## src/rtl/bcd_pkg.sv

```systemverilog
// Shared definitions for the seven-segment display path: nibble width, digit limits,
// slot state encoding and the anode "all off" pattern for either drive polarity.
package bcd_pkg;

    localparam int unsigned BCD_W      = 4;
    localparam int unsigned MAX_DIGITS = 8;

    typedef enum logic {
        GUARD = 1'b0,
        ON    = 1'b1
    } slot_state_t;

    function automatic logic [MAX_DIGITS-1:0] ANODE_OFF(input bit active_low);
        return {MAX_DIGITS{active_low}};
    endfunction

endpackage

```

## src/rtl/refresh_prescaler.sv

```systemverilog
// Free-running 0..DIV-1 counter; tick marks the wrap cycle (the slot boundary).
module refresh_prescaler #(
    parameter int unsigned DIV = 100000
) (
    input  logic                    clk,
    input  logic                    reset_n,
    output logic [$clog2(DIV)-1:0]  count,
    output logic                    tick
);

    localparam int unsigned CW = $clog2(DIV);
    localparam logic [CW-1:0] LAST = CW'(DIV - 1);

    assign tick = (count == LAST);

    always_ff @(posedge clk) begin
        if (!reset_n) begin
            count <= '0;
        end else if (tick) begin
            count <= '0;
        end else begin
            count <= count + 1'b1;
        end
    end

endmodule

```

## src/rtl/bcd_scan_control.sv

```systemverilog
// Time-multiplexed BCD digit scanner: per-frame snapshot, guard interval, leading-zero
// and mask blanking, decimal-point routing, all outputs registered.
module bcd_scan_control
    import bcd_pkg::*;
#(
    parameter int unsigned NUM_DIGITS       = 4,
    parameter int unsigned REFRESH_DIV      = 100000,
    parameter int unsigned GUARD_CYCLES     = 1000,
    parameter bit          ANODE_ACTIVE_LOW = 1'b1
) (
    input  logic                          clk,
    input  logic                          reset_n,
    input  logic [BCD_W*NUM_DIGITS-1:0]   digits_in,
    input  logic [NUM_DIGITS-1:0]         dp_in,
    input  logic [NUM_DIGITS-1:0]         digit_en,
    input  logic                          lz_blank_en,
    output logic [NUM_DIGITS-1:0]         anode,
    output logic [BCD_W-1:0]              digit,
    output logic                          dp,
    output logic [$clog2(NUM_DIGITS)-1:0] digit_index,
    output logic                          frame_start
);

    localparam int unsigned IW = $clog2(NUM_DIGITS);
    localparam int unsigned CW = $clog2(REFRESH_DIV);

    localparam logic [MAX_DIGITS-1:0] OFF_ALL   = ANODE_OFF(ANODE_ACTIVE_LOW);
    localparam logic [NUM_DIGITS-1:0] ANODE_ALL_OFF = OFF_ALL[NUM_DIGITS-1:0];
    localparam logic [IW-1:0] LAST_INDEX  = IW'(NUM_DIGITS - 1);
    localparam logic [CW-1:0] GUARD_LAST  = CW'((GUARD_CYCLES > 0) ? GUARD_CYCLES - 1 : 0);
    localparam slot_state_t   SLOT_START  = (GUARD_CYCLES == 0) ? ON : GUARD;

    logic [CW-1:0]               count;
    logic                        tick;
    logic [IW-1:0]               index;
    slot_state_t                 state;
    logic                        first;
    logic                        capture;

    logic [BCD_W*NUM_DIGITS-1:0] snap_digits;
    logic [NUM_DIGITS-1:0]       snap_dp;
    logic [NUM_DIGITS-1:0]       snap_en;
    logic                        snap_lz;

    logic [NUM_DIGITS-1:0]       blank;
    logic                        zero_run;
    logic [NUM_DIGITS-1:0]       onehot;
    logic [BCD_W-1:0]            cur_nib;
    logic                        cur_blank;
    logic                        cur_dp;

    refresh_prescaler #(
        .DIV (REFRESH_DIV)
    ) u_prescaler (
        .clk     (clk),
        .reset_n (reset_n),
        .count   (count),
        .tick    (tick)
    );

    assign capture = first | (tick & (index == LAST_INDEX));

    // Walk from the most significant digit down; zero_run stays set while every
    // nibble seen so far is zero. Digit 0 is exempt so a zero value still shows "0".
    always_comb begin
        zero_run = 1'b1;
        blank    = '0;
        for (int unsigned k = 0; k < NUM_DIGITS; k++) begin
            zero_run = zero_run & (snap_digits[BCD_W*(NUM_DIGITS-1-k) +: BCD_W] == '0);
            blank[NUM_DIGITS-1-k] = ~snap_en[NUM_DIGITS-1-k]
                                  | (snap_lz & zero_run & (k != NUM_DIGITS - 1));
        end
    end

    always_comb begin
        onehot        = '0;
        onehot[index] = 1'b1;
        cur_nib       = snap_digits[BCD_W*index +: BCD_W];
        cur_blank     = blank[index];
        cur_dp        = snap_dp[index];
    end

    always_ff @(posedge clk) begin
        if (!reset_n) begin
            index       <= '0;
            state       <= SLOT_START;
            first       <= 1'b1;
            snap_digits <= '0;
            snap_dp     <= '0;
            snap_en     <= '0;
            snap_lz     <= 1'b0;
            anode       <= ANODE_ALL_OFF;
            digit       <= '0;
            dp          <= 1'b0;
            digit_index <= '0;
            frame_start <= 1'b0;
        end else begin
            first <= 1'b0;

            if (capture) begin
                snap_digits <= digits_in;
                snap_dp     <= dp_in;
                snap_en     <= digit_en;
                snap_lz     <= lz_blank_en;
            end

            if (tick) begin
                index <= (index == LAST_INDEX) ? '0 : index + 1'b1;
                state <= SLOT_START;
            end else if ((GUARD_CYCLES != 0) && (count == GUARD_LAST)) begin
                state <= ON;
            end

            // Outputs reflect this cycle's slot; a new snapshot is seen from the next one.
            if ((state == ON) && !cur_blank) begin
                anode <= ANODE_ACTIVE_LOW ? ~onehot : onehot;
            end else begin
                anode <= ANODE_ALL_OFF;
            end
            digit       <= cur_blank ? '0 : cur_nib;
            dp          <= cur_dp & ~cur_blank & (state == ON);
            digit_index <= index;
            frame_start <= capture;
        end
    end

endmodule

```

## config.mk

```make
export PLATFORM = ihp-sg13g2
export DESIGN_NAME = bcd_scan_control
export DESIGN_NICKNAME = d
export VERILOG_FILES = /design/src/rtl/bcd_pkg.sv /design/src/rtl/refresh_prescaler.sv /design/src/rtl/bcd_scan_control.sv
export SDC_FILE = /design/constraint.sdc
export NUM_CORES = 1
export LEC_CHECK = 0
export BUFFER_PORTS_ARGS = -buffer_cell sg13g2_buf_2
export CAP_MARGIN = 0
export CORE_MARGIN = 25
export CORE_UTILIZATION = 50
export CTS_CLUSTER_SIZE = 8
export DETAILED_ROUTE_END_ITERATION = 6
export PLACE_DENSITY_LB_ADDON = 0.1
export SLEW_MARGIN = 20
export SYNTH_ARGS = -nofsm -noshare
export SYNTH_HDL_FRONTEND = slang
export SYNTH_SLANG_ARGS = --single-unit
```

## constraint.sdc

```tcl
create_clock -name clk -period 1.25 [get_ports clk]
set_input_delay 0.3125 -clock clk [delete_from_list [all_inputs] [get_ports clk]]
set_output_delay 0.3125 -clock clk [all_outputs]
set_load 0.05 [all_outputs]
```

==> flow_summary.json, run 1 <==
{
  "outcome": "finished, violations left",
  "violations": "fanout limit",
  "antenna_found_initial": 0,
  "yosysSeqAreaShare": 0.584,
  "drive_gt1_frac": 0.197,
  "grt_pass1_wl_mm": 13.2,
  "taps": 0,
  "dp_cells": 375,
  "overflow": 0,
  "layout.nets": 424,
  "rows": 25,
  "cts_root_buffer": "buf_4",
  "die_h_um": 149,
  "tightest_slew_ns": 0.221,
  "place_ws_ns": 0.0433,
  "worstSetupStartpointType": "register",
  "peakVddDrop_mv": 5.13,
  "grt_max_degree": 17,
  "wl_per_cell_um": 20.9,
  "cts_max_level": 4,
  "dr.first_iter.drc_count": 94,
  "final_cells": 401,
  "holdCritPathClass": "in2reg",
  "arrival_ns": 1.42,
  "vias": 2042,
  "cp-end-kind": "register",
  "clock.fmax_mhz": 812,
  "clock-sinks": 58,
  "port_buffers": 38,
  "required_ns": 1.44,
  "insertion_delay_ns": 0.33,
  "initial_core_util": 0.526,
  "syn_inst": 259,
  "finalMaxSlewViolations": 0,
  "die_w_um": 149,
  "post-route-util": 0.690,
  "drv_fanout": 1,
  "die-area_um2": 22100,
  "syn-cell-area_um2": 4870,
  "period_minus_slack_ns": 1.23,
  "groute.usage.overall": 0.0548,
  "power.leakage_uw": 0.215,
  "ys.flop_type": "dfrbpq_1",
  "whs_ns": 0.159,
  "diodes": 0,
  "power-per-cell-area_nw_per_um2": 670,
  "crit_type": "reg2reg",
  "synth_seq_cells": 58,
  "cts.path.max_buffers": 2,
  "core-area_um2": 9250,
  "clkTransAtPathRegs_ns": 0.03,
  "drtPass1Iterations": 4,
  "yosys_warnings": 1,
  "fin_crit_sh": 0.985,
  "ant_nets": 0,
  "fin_skew_ns": 0.00399,
  "tritoncts": "built",
  "synth_cell_types": 28,
  "dp_hpwl_mm": 6.52,
  "setup_viol": 0,
  "final_common_cell": "tiehi",
  "final_hold_viol_count": 0,
  "max_slew_margin": 0.912,
  "vias_per_cell": 5.09,
  "layout_common_cells": "tiehi (58), dfrbpq_1 (56), buf_2 (40), nand2_1 (37), nor2_1 (27)",
  "cap_violations": 0,
  "drc": 0,
  "setup_ws_ns": 0.0186,
  "synth.avg_cell_area_um2": 18.8,
  "hold_depth": 3,
  "cts_made_buffers": 17,
  "critPathMaxFanout": 5,
  "place.gp.congestion": 0.504,
  "syn_to_final_growth_pct": 31.2,
  "rsz0062_at_grt": "yes",
  "ioPinCount": 39,
  "grt_pass1_vias": 2207,
  "drt_wl_total_mm": 8.37,
  "fin_total_pwr_uw": 4280,
  "ff2ff_path_depth": 7
}
-- worst paths after layout --
| check | from | slack [ns] | to |
|---|---|---|---|
| hold / removal | digits_in[10] | 0.16 | snap_digits[10] |
| setup reg to reg | u_prescaler.count[14] | 0.02 | snap_digits[11] |
| setup / recovery | u_prescaler.count[14] | 0.02 | snap_digits[11] |
| hold reg to reg | state | 0.29 | dp |
-- cells by family (layout without fill, tap and decap cells) --
kind of cell	Yosys count	after routing	synth area share
xor+xnor	17	17	0.0507
flops	58	58	0.584
mux	7	7	0.0466
buf+inv	16	101	0.0291
compound gates	31	31	0.0593
simple gates	129	129	0.229
other cells	1	58	0.00149
-- report_power, final --
part | total [µW] | internal [µW] | switching [µW]
logic | 195 | 97.1 | 98.1
registers | 2570 | 2550 | 21.2
clock network | 1510 | 976 | 533
-- sequential cells by signal, summed over array words and instances (netlist names) --
signal and flops:
snap_dp 4, snap_digits 16, digit_index 2, digit 4, frame_start 1, snap_en 4
state 1, u_prescaler.count 17, first 1, index 2, anode 4, dp 1
snap_lz 1
-- final cells by class --
cell class | count | area, µm²
clock inverter | 6 | 32.7
sequential | 58 | 2840
tie | 58 | 421
clock buffer | 17 | 392
fill | 454 | 2860
inverter | 4 | 21.8
multi-input combinational | 184 | 1920
timing repair buffer | 74 | 758
-- synth_stat cells (all sizes together), types with 2 or more instances --
| cell type | number | share of area |
|---|---|---|
| mux2 | 2 | 0.0075 |
| nor3 | 4 | 0.0075 |
| inv | 4 | 0.0045 |
| nand2 | 39 | 0.059 |
| xor2 | 8 | 0.024 |
| nor4 | 8 | 0.022 |
| buf | 12 | 0.025 |
| xnor2 | 9 | 0.027 |
| mux4 | 5 | 0.039 |
| and3 | 3 | 0.0078 |
| and2 | 6 | 0.011 |
| a21oi | 27 | 0.051 |
| nand2b | 25 | 0.047 |
| or2 | 2 | 0.0037 |
| nor2 | 28 | 0.042 |
| o21ai | 3 | 0.0056 |
| nand4 | 4 | 0.0089 |
| nand3 | 8 | 0.015 |
| dfrbpq | 58 | 0.58 |
-- per-layer routing --
layer,track usage,vias to the layer above,share of wire,wire length [µm]
Metal5,0,-,0,0
Metal4,0,0,0.023,190
Metal3,0.0933,24,0.47,3950
Metal2,0.130,871,0.51,4230
Metal1,-,1147,-,-
-- metrics by stage --
stage | TNS (ns) | area [µm²]
global placement | 0 | 5780
global route | -0.605 | 6390
finish | 0 | 6390
floorplan | 0 | 5280
CTS | 0 | 6210
detailed placement | 0 | 5780
-- worst max-delay path, cell delays in order, from the launching register on --
cell,delay [ns]
dfrbpq_1,0.17
or4_1,0.24
nor4_2,0.17
a21oi_2,0.12
buf_8,0.12
buf_8,0.07
nand2b_1,0.10
a21oi_1,0.10
-- what timing repair did --
item | in CTS | in global routing
setup buffers | 0 | 3
endpoints found under the setup margin | 0 | 24
gates resized for setup | 0 | 22
hold buffers | 0 | 0
Power figures use the tool's default switching activity.
==> inputs of run 2 (changes only) <==
==> constraint.sdc (replaced) <==
create_clock -name clk -period 1.25 [get_ports clk]
set_input_delay 0.1875 -clock clk [delete_from_list [all_inputs] [get_ports clk]]
set_output_delay 0.1875 -clock clk [all_outputs]
set_load 0.05 [all_outputs]
==> flow_summary.json, run 2 (synthesis results as in run 1) <==
{
  "outcome": "finished, violations left",
  "violations": "fanout limit",
  "reg_top3": "u_prescaler.count (17), snap_digits (16)",
  "cts_made_buffers": 17,
  "dr.first_iter.drc_count": 132,
  "reg2reg_setup_slack_ns": 0.05,
  "layout_common_cells": "tiehi (58), dfrbpq_1 (56), buf_2 (46), nand2_1 (37), nor2_1 (27)",
  "clock-sinks": 58,
  "crit_type": "reg2reg",
  "grt_pass1_vias": 2238,
  "die-area_um2": 22100,
  "ant_nets": 0,
  "setup_viol": 0,
  "drc": 0,
  "place_ws_ns": 0.0313,
  "fin_total_pwr_uw": 4280,
  "grt_max_degree": 17,
  "groute.usage.overall": 0.0563,
  "die_h_um": 149,
  "period_minus_slack_ns": 1.20,
  "vias": 2069,
  "final_hold_viol_count": 0,
  "finalMaxSlewViolations": 0,
  "tightest_slew_ns": 0.243,
  "cts_max_level": 4,
  "max_slew_margin": 0.903,
  "clkTransAtPathRegs_ns": 0.03,
  "setup_ws_ns": 0.0456,
  "crit_slowest_cell": "nor4_2",
  "regMostFlops": "u_prescaler.count",
  "grtUsagemetal3": 0.0959,
  "clock.fmax_mhz": 830,
  "initial_core_util": 0.526,
  "use_metal2": 0.133,
  "hold_end": "snap_dp[0]",
  "fin_skew_ns": 0.00263,
  "fin_crit_sh": 0.964,
  "peakVddDrop_mv": 5.10,
  "dr_wl_metal4_um": 246,
  "layout.nets": 425,
  "port_buffers": 38,
  "tritoncts": "built",
  "drt_wl_total_mm": 8.75,
  "overflow": 0,
  "whs_ns": 0.0396,
  "power-per-cell-area_nw_per_um2": 674,
  "min_from": "dp_in[0]",
  "required_ns": 1.45,
  "grt_pass1_wl_mm": 13.6,
  "cap_violations": 0,
  "cts_root_buffer": "buf_4",
  "dp_hpwl_mm": 6.47,
  "power.leakage_uw": 0.217,
  "hold_depth": 3,
  "vias_per_cell": 5.15,
  "worstPathCellList": "nand3_1 -> nor4_2 -> a21oi_2 -> buf_8 -> buf_4 -> nand2b_1 -> a21oi_1",
  "wirelength_metal2_mm": 4.45,
  "r2r_start": "u_prescaler.count[4]",
  "antenna_found_initial": 0,
  "cp-end-kind": "register",
  "ff2ff_path_depth": 7,
  "final_common_cell": "tiehi",
  "wl_metal3_mm": 4.06,
  "max_stage_delay_ns": 0.23,
  "arrival_ns": 1.40,
  "drive_gt1_frac": 0.199,
  "rows": 25,
  "busiest_layer": "Metal2",
  "syn_to_final_growth_pct": 30.5,
  "holdCritPathClass": "in2reg",
  "rsz0062_at_grt": "yes",
  "drtPass1Iterations": 4,
  "place.gp.congestion": 0.507,
  "die_w_um": 149,
  "crit-reg2reg-capture": "snap_digits[5]",
  "taps": 0,
  "core-area_um2": 9250,
  "cts.path.max_buffers": 2,
  "drv_fanout": 1,
  "wl_per_cell_um": 21.8,
  "diodes": 0,
  "largest_register_ffs": 17,
  "hold_buffers": 0,
  "use_metal4": 0,
  "critPathMaxFanout": 8,
  "worstSetupStartpointType": "register",
  "insertion_delay_ns": 0.33,
  "ioPinCount": 39
}
-- run 2: how the worst max path moves through the flow --
stage          slack (ns)  depth (start not counted)                   from              end
2_1_floorplan        0.18                          6  u_prescaler.count[14]  snap_digits[11]
3_3_place_gp         0.07                          7  u_prescaler.count[14]   snap_digits[4]
3_5_place_dp         0.03                          7  u_prescaler.count[14]   snap_digits[5]
4_1_cts              0.02                          7  u_prescaler.count[14]   snap_digits[3]
5_1_grt             -0.05                          7   u_prescaler.count[4]       snap_en[1]
6_report             0.05                          7   u_prescaler.count[4]   snap_digits[5]
-- run 2: report_power, final --
group / total [µW] / internal [µW] / switching [µW]
Clock: 1510 / 975 / 534
Combinational: 193 / 93.1 / 99.5
Sequential: 2580 / 2550 / 23.4
-- run 2: layer usage --
layer	share of wire	vias to the layer above
Metal4	0.028	0
Metal5	0	-
Metal1	-	1147
Metal3	0.46	31
Metal2	0.51	891
-- run 2: cell type report --
class                      instances  area (µm²)
clock buffer                      17         392
clock inverter                     6        32.7
fill                             452        2900
inverter                           4        21.8
multi-input combinational        184        1900
sequential                        58        2840
tie                               58         421
timing repair buffer              75         737
-- run 2: what timing repair did --
action / in CTS / in global routing
gates resized for setup: 0 / 15
setup buffers: 0 / 5
setup endpoints to repair: 0 / 39
-- run 2: metrics by stage --
| stage | setup TNS, ns | cells | area [µm²] | util |
|---|---|---|---|---|
| global placement | 0 | 374 | 5790 | 0.626 |
| global route | -0.958 | 402 | 6350 | 0.686 |
| finish | 0 | 402 | 6350 | 0.686 |
| floorplan | 0 | 316 | 5280 | - |
| CTS | 0 | 397 | 6220 | 0.672 |
| detailed placement | 0 | 374 | 5790 | 0.626 |
-- run 2: critical path: cells and delay by family, from the launching register on --
kind | cells | cell delay (ns)
buf+inv | 2 | 0.19
simple gates | 3 | 0.46
flops | 1 | 0.19
compound gates | 2 | 0.24
==> inputs of run 3 (changes only) <==
ABC_AREA = 1   (was default)
==> flow_summary.json, run 3 <==
{
  "final_hold_viol_count": 0,
  "groute.usage.overall": 0.0562,
  "setup_ws_ns": -0.0288,
  "placed_area_um2": 5690,
  "cts_root_buffer": "buf_4",
  "period_minus_slack_ns": 1.28,
  "finalMaxSlewViolations": 0,
  "holdCritPathClass": "in2reg",
  "syn-cell-area_um2": 4750,
  "synth_largest_area_cell": "dfrbpq_1",
  "required_ns": 1.46,
  "drc": 0,
  "grt_pass1_vias": 2318,
  "tritoncts": "built",
  "violations": "fanout limit, setup timing",
  "insertion_delay_ns": 0.33,
  "layout.area.seq_um2": 2850,
  "rows": 25,
  "max_slew_margin": 0.879,
  "crit_slowest_cell": "dfrbpq_2",
  "yosysSeqAreaShare": 0.598,
  "syn_to_final_growth_pct": 37.7,
  "place.gp.congestion": 0.500,
  "ioPinCount": 39,
  "power.leakage_uw": 0.202,
  "synth_cell_types": 23,
  "dp_hpwl_mm": 6.29,
  "antenna_found_initial": 0,
  "synth.top_cell.area_share": 0.598,
  "initial_core_util": 0.519,
  "cts.path.max_buffers": 2,
  "cts_max_level": 4,
  "drtPass1Iterations": 4,
  "peakVddDrop_mv": 5.98,
  "cp_num_buf_inv": 4,
  "multi_input_area_um2": 1740,
  "cts_made_buffers": 17,
  "power-per-cell-area_nw_per_um2": 662,
  "critPathMaxFanout": 6,
  "clkTransAtPathRegs_ns": 0.03,
  "largest_register_ffs": 17,
  "diodes": 0,
  "port_buffers": 38,
  "n_fill_cell": 441,
  "yosysMostFrequentCell": "dfrbpq_1",
  "crit_type": "reg2reg",
  "overflow": 0,
  "fin_area_um2": 6540,
  "worstPathCellList": "inv_4 -> nor2_2 -> nand4_1 -> nor3_1 -> nand2_1 -> inv_2 -> a21oi_2 -> buf_8 -> buf_16 -> o21ai_1 -> nor2_1",
  "ys_top_cells_by_area": "dfrbpq_1 (60%), nor2_1 (7.3%), o21ai_1 (5.5%)",
  "taps": 0,
  "synth_seq_cells": 58,
  "die_w_um": 147,
  "vias": 2200,
  "critPathTopFamily": "simple AND/OR/NAND/NOR gates",
  "syn_inst": 287,
  "arrival_ns": 1.49,
  "dr.first_iter.drc_count": 115,
  "tightest_slew_ns": 0.303,
  "layout_common_cells": "tiehi (58), dfrbpq_1 (55), buf_2 (42), nor2_1 (41), inv_1 (32)",
  "synthTopCellsByCount": "dfrbpq_1 (58), nor2_1 (48), inv_1 (30)",
  "final_common_cell": "tiehi",
  "drive_gt1_frac": 0.220,
  "grt_pass1_wl_mm": 13.3,
  "synth.avg_cell_area_um2": 16.6,
  "core-area_um2": 9160,
  "clock-sinks": 58,
  "grt_max_degree": 17,
  "drv_fanout": 1,
  "outcome": "finished, violations left",
  "yosys_warnings": 1,
  "regMostFlops": "u_prescaler.count",
  "ys.flop_type": "dfrbpq_1",
  "whs_ns": 0.0591,
  "fin_crit_sh": 1.02,
  "max_stage_delay_ns": 0.21,
  "ant_nets": 0,
  "cp-end-kind": "register",
  "layout.nets": 463,
  "worstSetupStartpointType": "register",
  "reg_top3": "u_prescaler.count (17), snap_digits (16)",
  "fin_skew_ns": 0.00401,
  "drt_wl_total_mm": 8.58,
  "wl_per_cell_um": 19.5,
  "fin_total_pwr_uw": 4330,
  "cap_violations": 0,
  "die-area_um2": 21800,
  "die_h_um": 147,
  "vias_per_cell": 5.00,
  "rsz0062_at_grt": "yes",
  "setup_viol": 1,
  "clock.fmax_mhz": 782,
  "hold_buffers": 0
}
-- run 3: cell types whose count changed in the layout (fill, tap and decap cells not counted), moves of 6 or more --
| cell | change |
|---|---|
| buf_8 | +6 |
| nor2_2 | +6 |
| nand2_1 | -10 |
| a22oi_1 | +9 |
| o21ai_1 | +26 |
| inv_1 | +22 |
| nor3_1 | +6 |
| a21oi_1 | -16 |
| nor2b_1 | +27 |
| nand2b_1 | -25 |
| xor2_1 | -8 |
| nor2_1 | +14 |
-- run 3: repair_timing --
item	4_1_cts	5_1_grt
pin swaps	0	14
gates resized for setup	2	47
setup buffers	10	9
endpoints found under the setup margin	2	49
-- run 3: report_power, final --
part           switching [µW]  internal, µW
logic                     112           119
registers                24.4          2560
clock network             533           977
total                     670          3660
-- run 3: worst paths after layout --
| check | from | slack, ns | endpoint | depth (start not counted) |
|---|---|---|---|---|
| setup / recovery | u_prescaler.count[9] | -0.03 | snap_en[2] | 11 |
| hold / removal | lz_blank_en | 0.06 | snap_lz | 3 |
| setup reg to reg | u_prescaler.count[9] | -0.03 | snap_en[2] | 11 |
| hold reg to reg | snap_lz | 0.30 | snap_lz | 2 |
-- run 3: kinds of logic (layout without fill, tap and decap cells) --
group                  after synthesis  after routing  synth area share
AND/OR/NAND/NOR                    136            136             0.240
flip-flops                          58             58             0.598
AO/OA/AOI/OAI                       49             49            0.0984
buffers and inverters               39            135            0.0496
XOR/XNOR                             4              4            0.0122
other                                1             58           0.00153
-- run 3: worst min-delay path: stages --
cell	delay, ns
buf_2	0.06
o21ai_1	0.09
nor2_1	0.03
-- run 3: area by class of cell --
class                   count  share of cell area
clock buffers              17              0.0599
clock inverters             6             0.00499
inverters                  30              0.0266
multi-input cells         189               0.265
flip-flops and latches     58               0.435
tie cells                  58              0.0643
repair buffers             82               0.144
-- run 3: through the flow --
step / utilization / std cells / setup WS (ns) / TNS [ns]
after CTS: 0.677 / 436 / -0.00278 / -0.00278
after detailed placement: 0.621 / 403 / -0.000603 / -0.000603
after global routing: 0.714 / 440 / -0.136 / -2.83
after floorplan: - / 344 / 0.0184 / 0
final: 0.714 / 440 / -0.0288 / -0.0288
after global placement: 0.621 / 403 / 0.00806 / 0
-- run 3: per-layer routing --
layer	global-route usage	routed length, µm
Metal5	0	20
Metal4	0	149
Metal3	0.0922	3860
Metal2	0.137	4550
